<file path="src/rtl/rob_commit_pkg.sv">
// Shared types for the reorder buffer: geometry, entry kinds and the entry record
// used by the ROB, reservation stations and register file.
package rob_commit_pkg;

  localparam int ROB_DEPTH = 16;
  localparam int TAG_W     = 4;
  localparam int CNT_W     = 5;
  localparam int XLEN      = 32;
  localparam int REG_W     = 5;

  typedef logic [TAG_W-1:0] tag_t;
  typedef logic [CNT_W-1:0] cnt_t;
  typedef logic [XLEN-1:0]  word_t;
  typedef logic [REG_W-1:0] reg_t;

  typedef enum logic [1:0] {
    KIND_SIMPLE = 2'd0,
    KIND_NORMAL = 2'd1,
    KIND_BRANCH = 2'd2,
    KIND_STORE  = 2'd3
  } rob_kind_e;

  typedef struct packed {
    logic      busy;
    logic      ready;
    rob_kind_e kind;
    reg_t      rd;
    word_t     value;
    logic      mispredict;
  } rob_entry_t;

  // A branch-or-store marked simple is a store: it has nothing left to wait for
  // in the ROB and the store buffer holds it until release. Branches wait for the CDB.
  function automatic rob_kind_e decode_kind(input logic is_simple, input logic is_branch_or_store);
    if (is_branch_or_store) return is_simple ? KIND_STORE : KIND_BRANCH;
    return is_simple ? KIND_SIMPLE : KIND_NORMAL;
  endfunction

  function automatic logic writes_rd(input rob_kind_e kind);
    return (kind == KIND_SIMPLE) || (kind == KIND_NORMAL);
  endfunction

endpackage

</file>
<file path="src/rtl/rob_commit_if.sv">
// Dispatch, CDB and commit signals of the reorder buffer. The master drives
// allocation and CDB broadcasts; the slave (the ROB) returns tags and commit pulses.
interface rob_commit_if;
  import rob_commit_pkg::*;

  logic  alloc_valid;
  logic  alloc_is_simple;
  word_t alloc_simple_value;
  logic  alloc_is_branch_or_store;
  reg_t  alloc_rd;
  logic  alloc_ready;
  tag_t  alloc_tag;

  logic  cdb_valid;
  tag_t  cdb_tag;
  word_t cdb_value;
  logic  cdb_mispredict;

  logic  register_update_flag;
  reg_t  register_commit_dest;
  word_t register_commit_value;
  tag_t  rename_of_commit_ins;
  logic  register_flush;
  logic  store_commit;
  tag_t  store_commit_tag;

  modport master (
    output alloc_valid, alloc_is_simple, alloc_simple_value, alloc_is_branch_or_store, alloc_rd,
    output cdb_valid, cdb_tag, cdb_value, cdb_mispredict,
    input  alloc_ready, alloc_tag,
    input  register_update_flag, register_commit_dest, register_commit_value, rename_of_commit_ins,
    input  register_flush, store_commit, store_commit_tag
  );

  modport slave (
    input  alloc_valid, alloc_is_simple, alloc_simple_value, alloc_is_branch_or_store, alloc_rd,
    input  cdb_valid, cdb_tag, cdb_value, cdb_mispredict,
    output alloc_ready, alloc_tag,
    output register_update_flag, register_commit_dest, register_commit_value, rename_of_commit_ins,
    output register_flush, store_commit, store_commit_tag
  );

endinterface

</file>
<file path="src/rtl/rob_commit.sv">
// 16-entry reorder buffer: in-order allocation, out-of-order completion via the CDB,
// in-order commit of at most one entry per cycle with registered commit pulses.
module rob_commit
  import rob_commit_pkg::*;
(
  input  logic         clk,
  input  logic         rst_n,
  input  logic         rdy,
  rob_commit_if.slave  bus
);

  rob_entry_t entries_q [ROB_DEPTH];
  rob_entry_t entries_d [ROB_DEPTH];
  tag_t       head_q, head_d;
  tag_t       tail_q, tail_d;
  cnt_t       count_q, count_d;

  logic       upd_q, upd_d;
  logic       flush_q, flush_d;
  logic       store_q, store_d;
  reg_t       dest_q, dest_d;
  word_t      value_q, value_d;
  tag_t       rename_q, rename_d;
  tag_t       store_tag_q, store_tag_d;

  rob_entry_t head_entry;
  logic       rob_full;
  logic       commit_fire;
  logic       flush_fire;
  logic       alloc_fire;
  logic       cdb_fire;

  assign head_entry = entries_q[head_q];
  assign rob_full   = (count_q == cnt_t'(ROB_DEPTH));

  // alloc_ready looks at count only, so a commit in the same cycle never frees a
  // slot early for an allocation into a full buffer.
  assign bus.alloc_ready = !rob_full;
  assign bus.alloc_tag   = tail_q;

  assign commit_fire = rdy && (count_q != '0) && head_entry.busy && head_entry.ready;
  assign flush_fire  = commit_fire && (head_entry.kind == KIND_BRANCH) && head_entry.mispredict;
  assign alloc_fire  = rdy && bus.alloc_valid && !rob_full && !flush_fire;
  assign cdb_fire    = rdy && bus.cdb_valid && entries_q[bus.cdb_tag].busy && !flush_fire;

  always_comb begin
    // NOTE: every signal assigned here gets a default first, so no path leaves one
    // unassigned and no latch is inferred.
    entries_d   = entries_q;
    head_d      = head_q;
    tail_d      = tail_q;
    count_d     = count_q;
    upd_d       = 1'b0;
    flush_d     = 1'b0;
    store_d     = 1'b0;
    dest_d      = dest_q;
    value_d     = value_q;
    rename_d    = rename_q;
    store_tag_d = store_tag_q;

    if (cdb_fire) begin
      entries_d[bus.cdb_tag].ready      = 1'b1;
      entries_d[bus.cdb_tag].value      = bus.cdb_value;
      entries_d[bus.cdb_tag].mispredict = bus.cdb_mispredict;
    end

    // The tail slot is never busy while the buffer has room, so it cannot collide
    // with a CDB write in the same cycle.
    if (alloc_fire) begin
      entries_d[tail_q].busy       = 1'b1;
      entries_d[tail_q].ready      = bus.alloc_is_simple;
      entries_d[tail_q].kind       = decode_kind(bus.alloc_is_simple, bus.alloc_is_branch_or_store);
      entries_d[tail_q].rd         = bus.alloc_rd;
      entries_d[tail_q].value      = bus.alloc_is_simple ? bus.alloc_simple_value : '0;
      entries_d[tail_q].mispredict = 1'b0;
      tail_d                       = tail_q + tag_t'(1);
    end

    if (commit_fire) begin
      entries_d[head_q].busy = 1'b0;
      head_d                 = head_q + tag_t'(1);
      if (writes_rd(head_entry.kind)) begin
        upd_d    = 1'b1;
        dest_d   = head_entry.rd;
        value_d  = head_entry.value;
        rename_d = head_q;
      end
      if (head_entry.kind == KIND_STORE) begin
        store_d     = 1'b1;
        store_tag_d = head_q;
      end
    end

    unique case ({alloc_fire, commit_fire})
      2'b10:   count_d = count_q + cnt_t'(1);
      2'b01:   count_d = count_q - cnt_t'(1);
      default: count_d = count_q;
    endcase

    // A mispredicted branch discards everything younger; alloc and CDB were
    // already suppressed above, so only the pointers and flags need clearing.
    if (flush_fire) begin
      for (int i = 0; i < ROB_DEPTH; i++) begin
        entries_d[i].busy       = 1'b0;
        entries_d[i].ready      = 1'b0;
        entries_d[i].mispredict = 1'b0;
      end
      head_d  = '0;
      tail_d  = '0;
      count_d = '0;
      flush_d = 1'b1;
    end
  end

  always_ff @(posedge clk or negedge rst_n) begin
    if (!rst_n) begin
      // NOTE: the entry array is flop-based and its busy bits gate commit, so it is
      // cleared on reset rather than treated as an unreset RAM.
      for (int i = 0; i < ROB_DEPTH; i++) entries_q[i] <= '0;
      head_q      <= '0;
      tail_q      <= '0;
      count_q     <= '0;
      upd_q       <= 1'b0;
      flush_q     <= 1'b0;
      store_q     <= 1'b0;
      dest_q      <= '0;
      value_q     <= '0;
      rename_q    <= '0;
      store_tag_q <= '0;
    end else begin
      // NOTE: state registers use non-blocking assignment so every flop samples the
      // pre-edge values computed by the combinational block.
      entries_q   <= entries_d;
      head_q      <= head_d;
      tail_q      <= tail_d;
      count_q     <= count_d;
      upd_q       <= upd_d;
      flush_q     <= flush_d;
      store_q     <= store_d;
      dest_q      <= dest_d;
      value_q     <= value_d;
      rename_q    <= rename_d;
      store_tag_q <= store_tag_d;
    end
  end

  assign bus.register_update_flag  = upd_q;
  assign bus.register_commit_dest  = dest_q;
  assign bus.register_commit_value = value_q;
  assign bus.rename_of_commit_ins  = rename_q;
  assign bus.register_flush        = flush_q;
  assign bus.store_commit          = store_q;
  assign bus.store_commit_tag      = store_tag_q;

endmodule
</file>
<file path="src/flat_wrapper.sv">
// flat-port wrapper written by rule: the top's interface ports become plain ports
module rob_commit_flat import rob_commit_pkg::*;
  (clk, rst_n, rdy, bus_alloc_valid, bus_alloc_is_simple, bus_alloc_simple_value, bus_alloc_is_branch_or_store, bus_alloc_rd, bus_cdb_valid, bus_cdb_tag, bus_cdb_value, bus_cdb_mispredict, bus_alloc_ready, bus_alloc_tag, bus_register_update_flag, bus_register_commit_dest, bus_register_commit_value, bus_rename_of_commit_ins, bus_register_flush, bus_store_commit, bus_store_commit_tag);
  rob_commit_if bus_i ();
  input  logic clk;
  input  logic rst_n;
  input  logic rdy;
  input wire logic [$bits(bus_i.alloc_valid)-1:0] bus_alloc_valid;
  input wire logic [$bits(bus_i.alloc_is_simple)-1:0] bus_alloc_is_simple;
  input wire logic [$bits(bus_i.alloc_simple_value)-1:0] bus_alloc_simple_value;
  input wire logic [$bits(bus_i.alloc_is_branch_or_store)-1:0] bus_alloc_is_branch_or_store;
  input wire logic [$bits(bus_i.alloc_rd)-1:0] bus_alloc_rd;
  input wire logic [$bits(bus_i.cdb_valid)-1:0] bus_cdb_valid;
  input wire logic [$bits(bus_i.cdb_tag)-1:0] bus_cdb_tag;
  input wire logic [$bits(bus_i.cdb_value)-1:0] bus_cdb_value;
  input wire logic [$bits(bus_i.cdb_mispredict)-1:0] bus_cdb_mispredict;
  output wire logic [$bits(bus_i.alloc_ready)-1:0] bus_alloc_ready;
  output wire logic [$bits(bus_i.alloc_tag)-1:0] bus_alloc_tag;
  output wire logic [$bits(bus_i.register_update_flag)-1:0] bus_register_update_flag;
  output wire logic [$bits(bus_i.register_commit_dest)-1:0] bus_register_commit_dest;
  output wire logic [$bits(bus_i.register_commit_value)-1:0] bus_register_commit_value;
  output wire logic [$bits(bus_i.rename_of_commit_ins)-1:0] bus_rename_of_commit_ins;
  output wire logic [$bits(bus_i.register_flush)-1:0] bus_register_flush;
  output wire logic [$bits(bus_i.store_commit)-1:0] bus_store_commit;
  output wire logic [$bits(bus_i.store_commit_tag)-1:0] bus_store_commit_tag;
  assign bus_i.alloc_valid = bus_alloc_valid;
  assign bus_i.alloc_is_simple = bus_alloc_is_simple;
  assign bus_i.alloc_simple_value = bus_alloc_simple_value;
  assign bus_i.alloc_is_branch_or_store = bus_alloc_is_branch_or_store;
  assign bus_i.alloc_rd = bus_alloc_rd;
  assign bus_i.cdb_valid = bus_cdb_valid;
  assign bus_i.cdb_tag = bus_cdb_tag;
  assign bus_i.cdb_value = bus_cdb_value;
  assign bus_i.cdb_mispredict = bus_cdb_mispredict;
  assign bus_alloc_ready = bus_i.alloc_ready;
  assign bus_alloc_tag = bus_i.alloc_tag;
  assign bus_register_update_flag = bus_i.register_update_flag;
  assign bus_register_commit_dest = bus_i.register_commit_dest;
  assign bus_register_commit_value = bus_i.register_commit_value;
  assign bus_rename_of_commit_ins = bus_i.rename_of_commit_ins;
  assign bus_register_flush = bus_i.register_flush;
  assign bus_store_commit = bus_i.store_commit;
  assign bus_store_commit_tag = bus_i.store_commit_tag;
  rob_commit u_core (.clk(clk), .rst_n(rst_n), .rdy(rdy), .bus(bus_i));
endmodule
</file>
<file path="config.mk">
export PLATFORM = asap7
export DESIGN_NAME = rob_commit_flat
export DESIGN_NICKNAME = d
export VERILOG_FILES = /design/src/rtl/rob_commit_pkg.sv /design/src/rtl/rob_commit_if.sv /design/src/rtl/rob_commit.sv /design/src/flat_wrapper.sv
export SDC_FILE = /design/constraint.sdc
export NUM_CORES = 2
export LEC_CHECK = 0
export BUFFER_PORTS_ARGS = -buffer_cell BUFx2_ASAP7_75t_R
export CAP_MARGIN = 0
export CORE_MARGIN = 2.5
export CORE_UTILIZATION = 65
export CORNER = BC
export DETAILED_ROUTE_END_ITERATION = 12
export GPL_TIMING_DRIVEN = 1
export PLACE_DENSITY = 0.87
export REMOVE_ABC_BUFFERS = 1
export SLEW_MARGIN = 15
export SYNTH_ARGS = -nofsm -noshare
export SYNTH_HDL_FRONTEND = slang
export SYNTH_SLANG_ARGS = --single-unit
</file>
<file path="constraint.sdc">
# times in ps, capacitances in fF
create_clock -name clk -period 670 [get_ports clk]
set_input_delay 67 -clock clk [delete_from_list [all_inputs] [get_ports clk]]
set_output_delay 67 -clock clk [all_outputs]
set_load 0.5 [all_outputs]
</file>
* After elaboration in Yosys (flattened, before gate mapping)
Index checks and enable logic that the tools add are counted.
Storage, ports and cells: flip-flop bits (word level) 733, input port bits 81, output and inout port bits 53, logic and storage cells 224
Operators by class: $add $sub $neg 4, order comparisons 6, equality and inequality tests 6, muxes and demuxes 75, bitwise operators 3, reduce and logical (&&, ||, !) cells 24
Operator list (count):
- bitwise mux 672 bit | 10
- two-way mux 672 bit | 3
- demux 42 bit (select 4 bit) | 10
- binary-select mux 42 bit (select 4 bit) | 2
- two-way mux 42 bit | 6
- two-way mux 41 bit | 2
- two-way mux 33 bit | 2
- two-way mux 3 bit | 15
- two-way mux 40 bit | 1
- two-way mux 38 bit | 1
- two-way mux 32 bit | 1
- two-way mux 4 bit | 4
- greater-or-equal comparator 5 bit (second input constant) | 3
- < comparator 5 x 1 -> 1 bit (second input constant) | 3
- inverter 4 -> 5 bit | 3
- logical AND 1 bit | 14
- two-way mux 1 bit | 12
- one-hot mux 5 bit (2 select lines) | 1
- adder 4 x 1 -> 4 bit (second input constant) | 2
- two-way mux 2 bit | 4
- equality test 2 bit (second input constant) | 3
- adder 5 x 1 -> 5 bit (second input constant) | 1
- equality test 5 bit (second input constant) | 1
- two-way mux 5 bit | 1
- 9 further kinds | 13

* Logic depth before layout (Yosys ltp)
word-level depth 21, depth in mapped cells 16, mapped depth without buffers 11

* Least setup slack after synthesis
Ideal clock, no wire load.
kind register -> register, start register u_core.head_q[0], end register u_core.count_q[3], setup time 15.0 ps, arrival time 375.1 ps, required time 655.0 ps, path slack 279.9 ps, cell stages (with the launch flop) 16, path buffers 4, clock period less this slack 390.1 ps, cell sequence DFFASRHQNx1 > INVx2 > BUFx3 > OA211x2 > OA33x2 > AND2x2 > OAI21x1 > BUFx3 > BUFx2 > AO21x1 > BUFx2 > FAx1 > FAx1 > OR3x1 > OA211x2 > AOI21x1
On the way: longest elaborated chain between the ends 13, elaborated cells between the ends (all ways) 16, classes of those cells eq/ne (3); mux (5); bitwise (1); reduce/logical (7)
RTL lines:
- start: declaration | RTL line rob_commit.sv:14 | tag_t head_q, head_d;
- start signal: assignment | RTL line rob_commit.sv:120 | head_q <= '0;
- start signal: assignment | RTL line rob_commit.sv:134 | head_q <= head_d;
- inverter 4 -> 5 bit (implied by the code) * | RTL line rob_commit.sv:33 | assign head_entry = entries_q[head_q];
- binary-select mux 42 bit (select 4 bit) * | RTL line rob_commit.sv:33
- two-way mux 42 bit (implied by the code) * (2 in a row) | RTL line rob_commit.sv:33
- logical AND 1 bit (2 in a row) | RTL line rob_commit.sv:41 | assign commit_fire = rdy && (count_q != '0) && head_entry.busy && head_entry.ready;
- logical AND 1 bit (2 in a row) | RTL line rob_commit.sv:42 | assign flush_fire = commit_fire && (head_entry.kind == KIND_BRANCH) && head_entry.mispredict;
- zero test 1 bit | RTL line rob_commit.sv:43 | assign alloc_fire = rdy && bus.alloc_valid && !rob_full && !flush_fire;
- logical AND 1 bit | RTL line rob_commit.sv:43
- equality test 2 x 1 -> 1 bit / equality test 2 bit (equally long branches) | RTL line rob_commit.sv:94 | unique case ({alloc_fire, commit_fire})
- one-hot mux 5 bit (2 select lines) | RTL line rob_commit.sv:94
- two-way mux 5 bit | RTL line rob_commit.sv:102 | if (flush_fire) begin
- end signal: assignment | RTL line rob_commit.sv:136 | count_q <= count_d;
- end: declaration | RTL line rob_commit.sv:16 | cnt_t count_q, count_d;
Every way passes the cells marked *; elsewhere a longest branch is shown, timed or not. The select of a mux whose other input is x is not followed. A chain may end at the register's enable or synchronous reset.

==> flow_metrics.tcl <==
set metrics [dict create \
    yosysUniqueCellTypes 38 \
    avgViaCountPerCell 9.11 \
    yosysTopAreaCell "DFFASRHQNx1" \
    gp_congestion 0.601 \
    cp_max_fo 90 \
    rows 117 \
    post-route-util 0.699 \
    cts_buffer_depth 3 \
    n_antenna_cell 0 \
    worstPathArrival_ps 643 \
    fp.dieH_um 36.9 \
    finalCritPeriodShare 0.871 \
    critical_path_required_ps 729 \
    finalSetupTns_ps 0 \
    design_area_um2 702 \
    synthTopCellsByArea "DFFASRHQNx1 (42%), NAND2x1 (8.5%), OA211x2 (6.6%), OA22x2 (6.3%), AO21x1 (5.5%)" \
    fin_cells 5664 \
    drive_above_1_share 0.276 \
    hp-class "in2reg" \
    fin_crit_ps 584 \
    grt_pass1_vias 43900 \
    ys_warn_count 1 \
    cts_tree "built" \
    hpwl_um 10800 \
    start_util 0.657 \
    postPlaceCellArea_um2 684 \
    synthArstFlopShare 1.00 \
    cts_root_buf "BUFx8" \
    areaGrowthSynthToFinish_pct 6.31 \
    ys_ff_latch 733 \
    synth_area_um2 660 \
    finClkSkew_ps 12.5 \
    placed_cells 5586 \
    grt_pass1_wl_um 26900 \
    post-cts-setup-buffers 0 \
    relSlewSlack 0.0710 \
    drv_slew 0 \
    synth_top_area_share 0.421 \
    power_density_nw_per_um2 13200 \
    status "finished clean" \
    ys_top_cells_by_count "DFFASRHQNx1 (733), NAND2x1 (642), INVx1 (433)" \
    wire_per_inst_um 3.31 \
    power.leakage_nw 377 \
    io_pins 134 \
    ant_nets 0 \
    fin_nets 5423 \
    avgSynthCellArea_um2 0.138 \
    first_pass_iters 5 \
    numCtsBuffers 40 \
    synth_flop_cell "DFFASRHQNx1" \
    worstSkewPairLatency_ps 82 \
    vias 51600 \
    synth_most_common_cell "DFFASRHQNx1" \
    grt_overflow_total 0 \
    clkSinkCount 733 \
    htreeDepth 2 \
    rsz0062_at_grt "false" \
    crit_path_start_kind "flip-flop" \
    hold_buffers 0 \
    setup_viol 0 \
    setup_slack_ps 86.3 \
    grt_use_total 0.158 \
    wl_um 18800 \
    clkSlewWorstSetupHoldPaths_ps 15 \
    maxCapViolations 0 \
    die_w_um 36.9 \
    portBuffers 133 \
    cts-resized-gates 0 \
    die_area_um2 1360 \
    ir_drop_mv 7.63 \
    coreArea_um2 1000 \
    grt_max_degree 170 \
    ys_seq_area_frac 0.421 \
    syn_inst 4800 \
    dp_slack_ps 137 \
    fmax_mhz 1710 \
    path_class "reg2reg" \
    drcViolationCount 0 \
    tightest_slew_ps 297 \
    finalHoldViolations 0 \
    endpoint_kind "flip-flop" \
    drtIter0Drc 1635 \
]
-- logic make-up (layout without fill, tap and decap cells) --
kind of cell | Yosys count | count (layout) | synth area share
compound gates | 1661 | 1661 | 0.293
xor+xnor | 3 | 3 | 0.000729
fa+ha+maj | 2 | 2 | 0.000618
buf+inv | 913 | 752 | 0.0864
flops | 733 | 733 | 0.421
other cells | 1 | 733 | 0.0000662
simple gates | 1487 | 1487 | 0.199
-- critical path: stages (launching register included) --
cell and delay, ps:
DFFASRHQNx1 51, BUFx6f 33, BUFx3 70, OA211x2 60, OA21x2 17, OA211x2 24, OAI21x1 80, OA211x2 73
BUFx3 45, OR2x2 21, AND4x1 22
-- metal layers --
| metal | vias up | GRT usage | wire length, µm |
|---|---|---|---|
| M1 | 16900 | - | - |
| M4 | 637 | 0.0513 | 4080 |
| M2 | 27700 | 0.356 | 4690 |
| M6 | 2 | 0 | 60 |
| M5 | 53 | 0.0359 | 694 |
| M7 | - | 0 | 0 |
| M3 | 6290 | 0.331 | 9230 |
-- cell type report --
type	instances	area, µm²
Tap cell	293	8.54
Tie cell	733	32.1
Timing Repair Buffer	243	22.4
Multi-Input combinational cell	3153	325
Clock inverter	20	2.35
Sequential cell	733	278
Clock buffer	53	14.2
Fill cell	5100	303
Inverter	436	19.2
-- per-stage QoR --
step / hold WS, ps / power, mW
2_1_floorplan: 40.4 / 7.44
3_3_place_gp: 42.9 / 7.87
3_5_place_dp: 44.0 / 7.94
4_1_cts: 3.59 / 9.16
5_1_grt: 1.25 / 9.46
6_report: 7.37 / 9.27
-- flip-flops by register name, summed over array words and instances, names as in the netlist --
register                          cells
u_core.bus.register_commit_dest       5
u_core.bus.store_commit_tag           4
u_core.bus.alloc_tag                  4
u_core.head_q                         4
u_core.bus.register_update_flag       1
u_core.count_q                        5
u_core.bus.rename_of_commit_ins       4
u_core.bus.register_commit_value     32
u_core.bus.store_commit               1
u_core.entries_q                    672
u_core.bus.register_flush             1
-- path summary, 6_finish.rpt --
path	slack, ps	end	cells after the start	startpoint
setup / recovery	86	u_core.entries_q[420]$_DFF_PN0_	10	u_core.head_q[0]$_DFFE_PN0P_
hold / removal	7	u_core.entries_q[383]$_DFF_PN0_	2	bus_alloc_simple_value[4]
setup reg to reg	86	u_core.entries_q[420]$_DFF_PN0_	10	u_core.head_q[0]$_DFFE_PN0P_
hold reg to reg	46	u_core.entries_q[377]$_DFF_PN0_	1	u_core.entries_q[377]$_DFF_PN0_
max in group asynchronous	438	u_core.entries_q[269]$_DFF_PN0_	5	rst_n
min in group asynchronous	10	u_core.entries_q[577]$_DFF_PN0_	3	rst_n
-- cells in the final DEF (no fill, tap or decap), drive strengths merged, types with 144 or more instances in the layout --
cell       Yosys  final
OA211        371    371
AO21         415    415
NAND2        645    645
AOI22        210    210
NOR2         293    293
AND2         144    144
OR3          215    215
BUF          477    296
DFFASRHQN    733    733
OA21         302    302
TIEHI          1    733
INV          436    454
OA22         285    285
-- power breakdown --
part           internal [mW]  switching, mW
Combinational           2.45           2.11
Clock                  0.619          0.627
Sequential              2.90          0.564
Note: power is estimated with default switching activity, not from simulation.
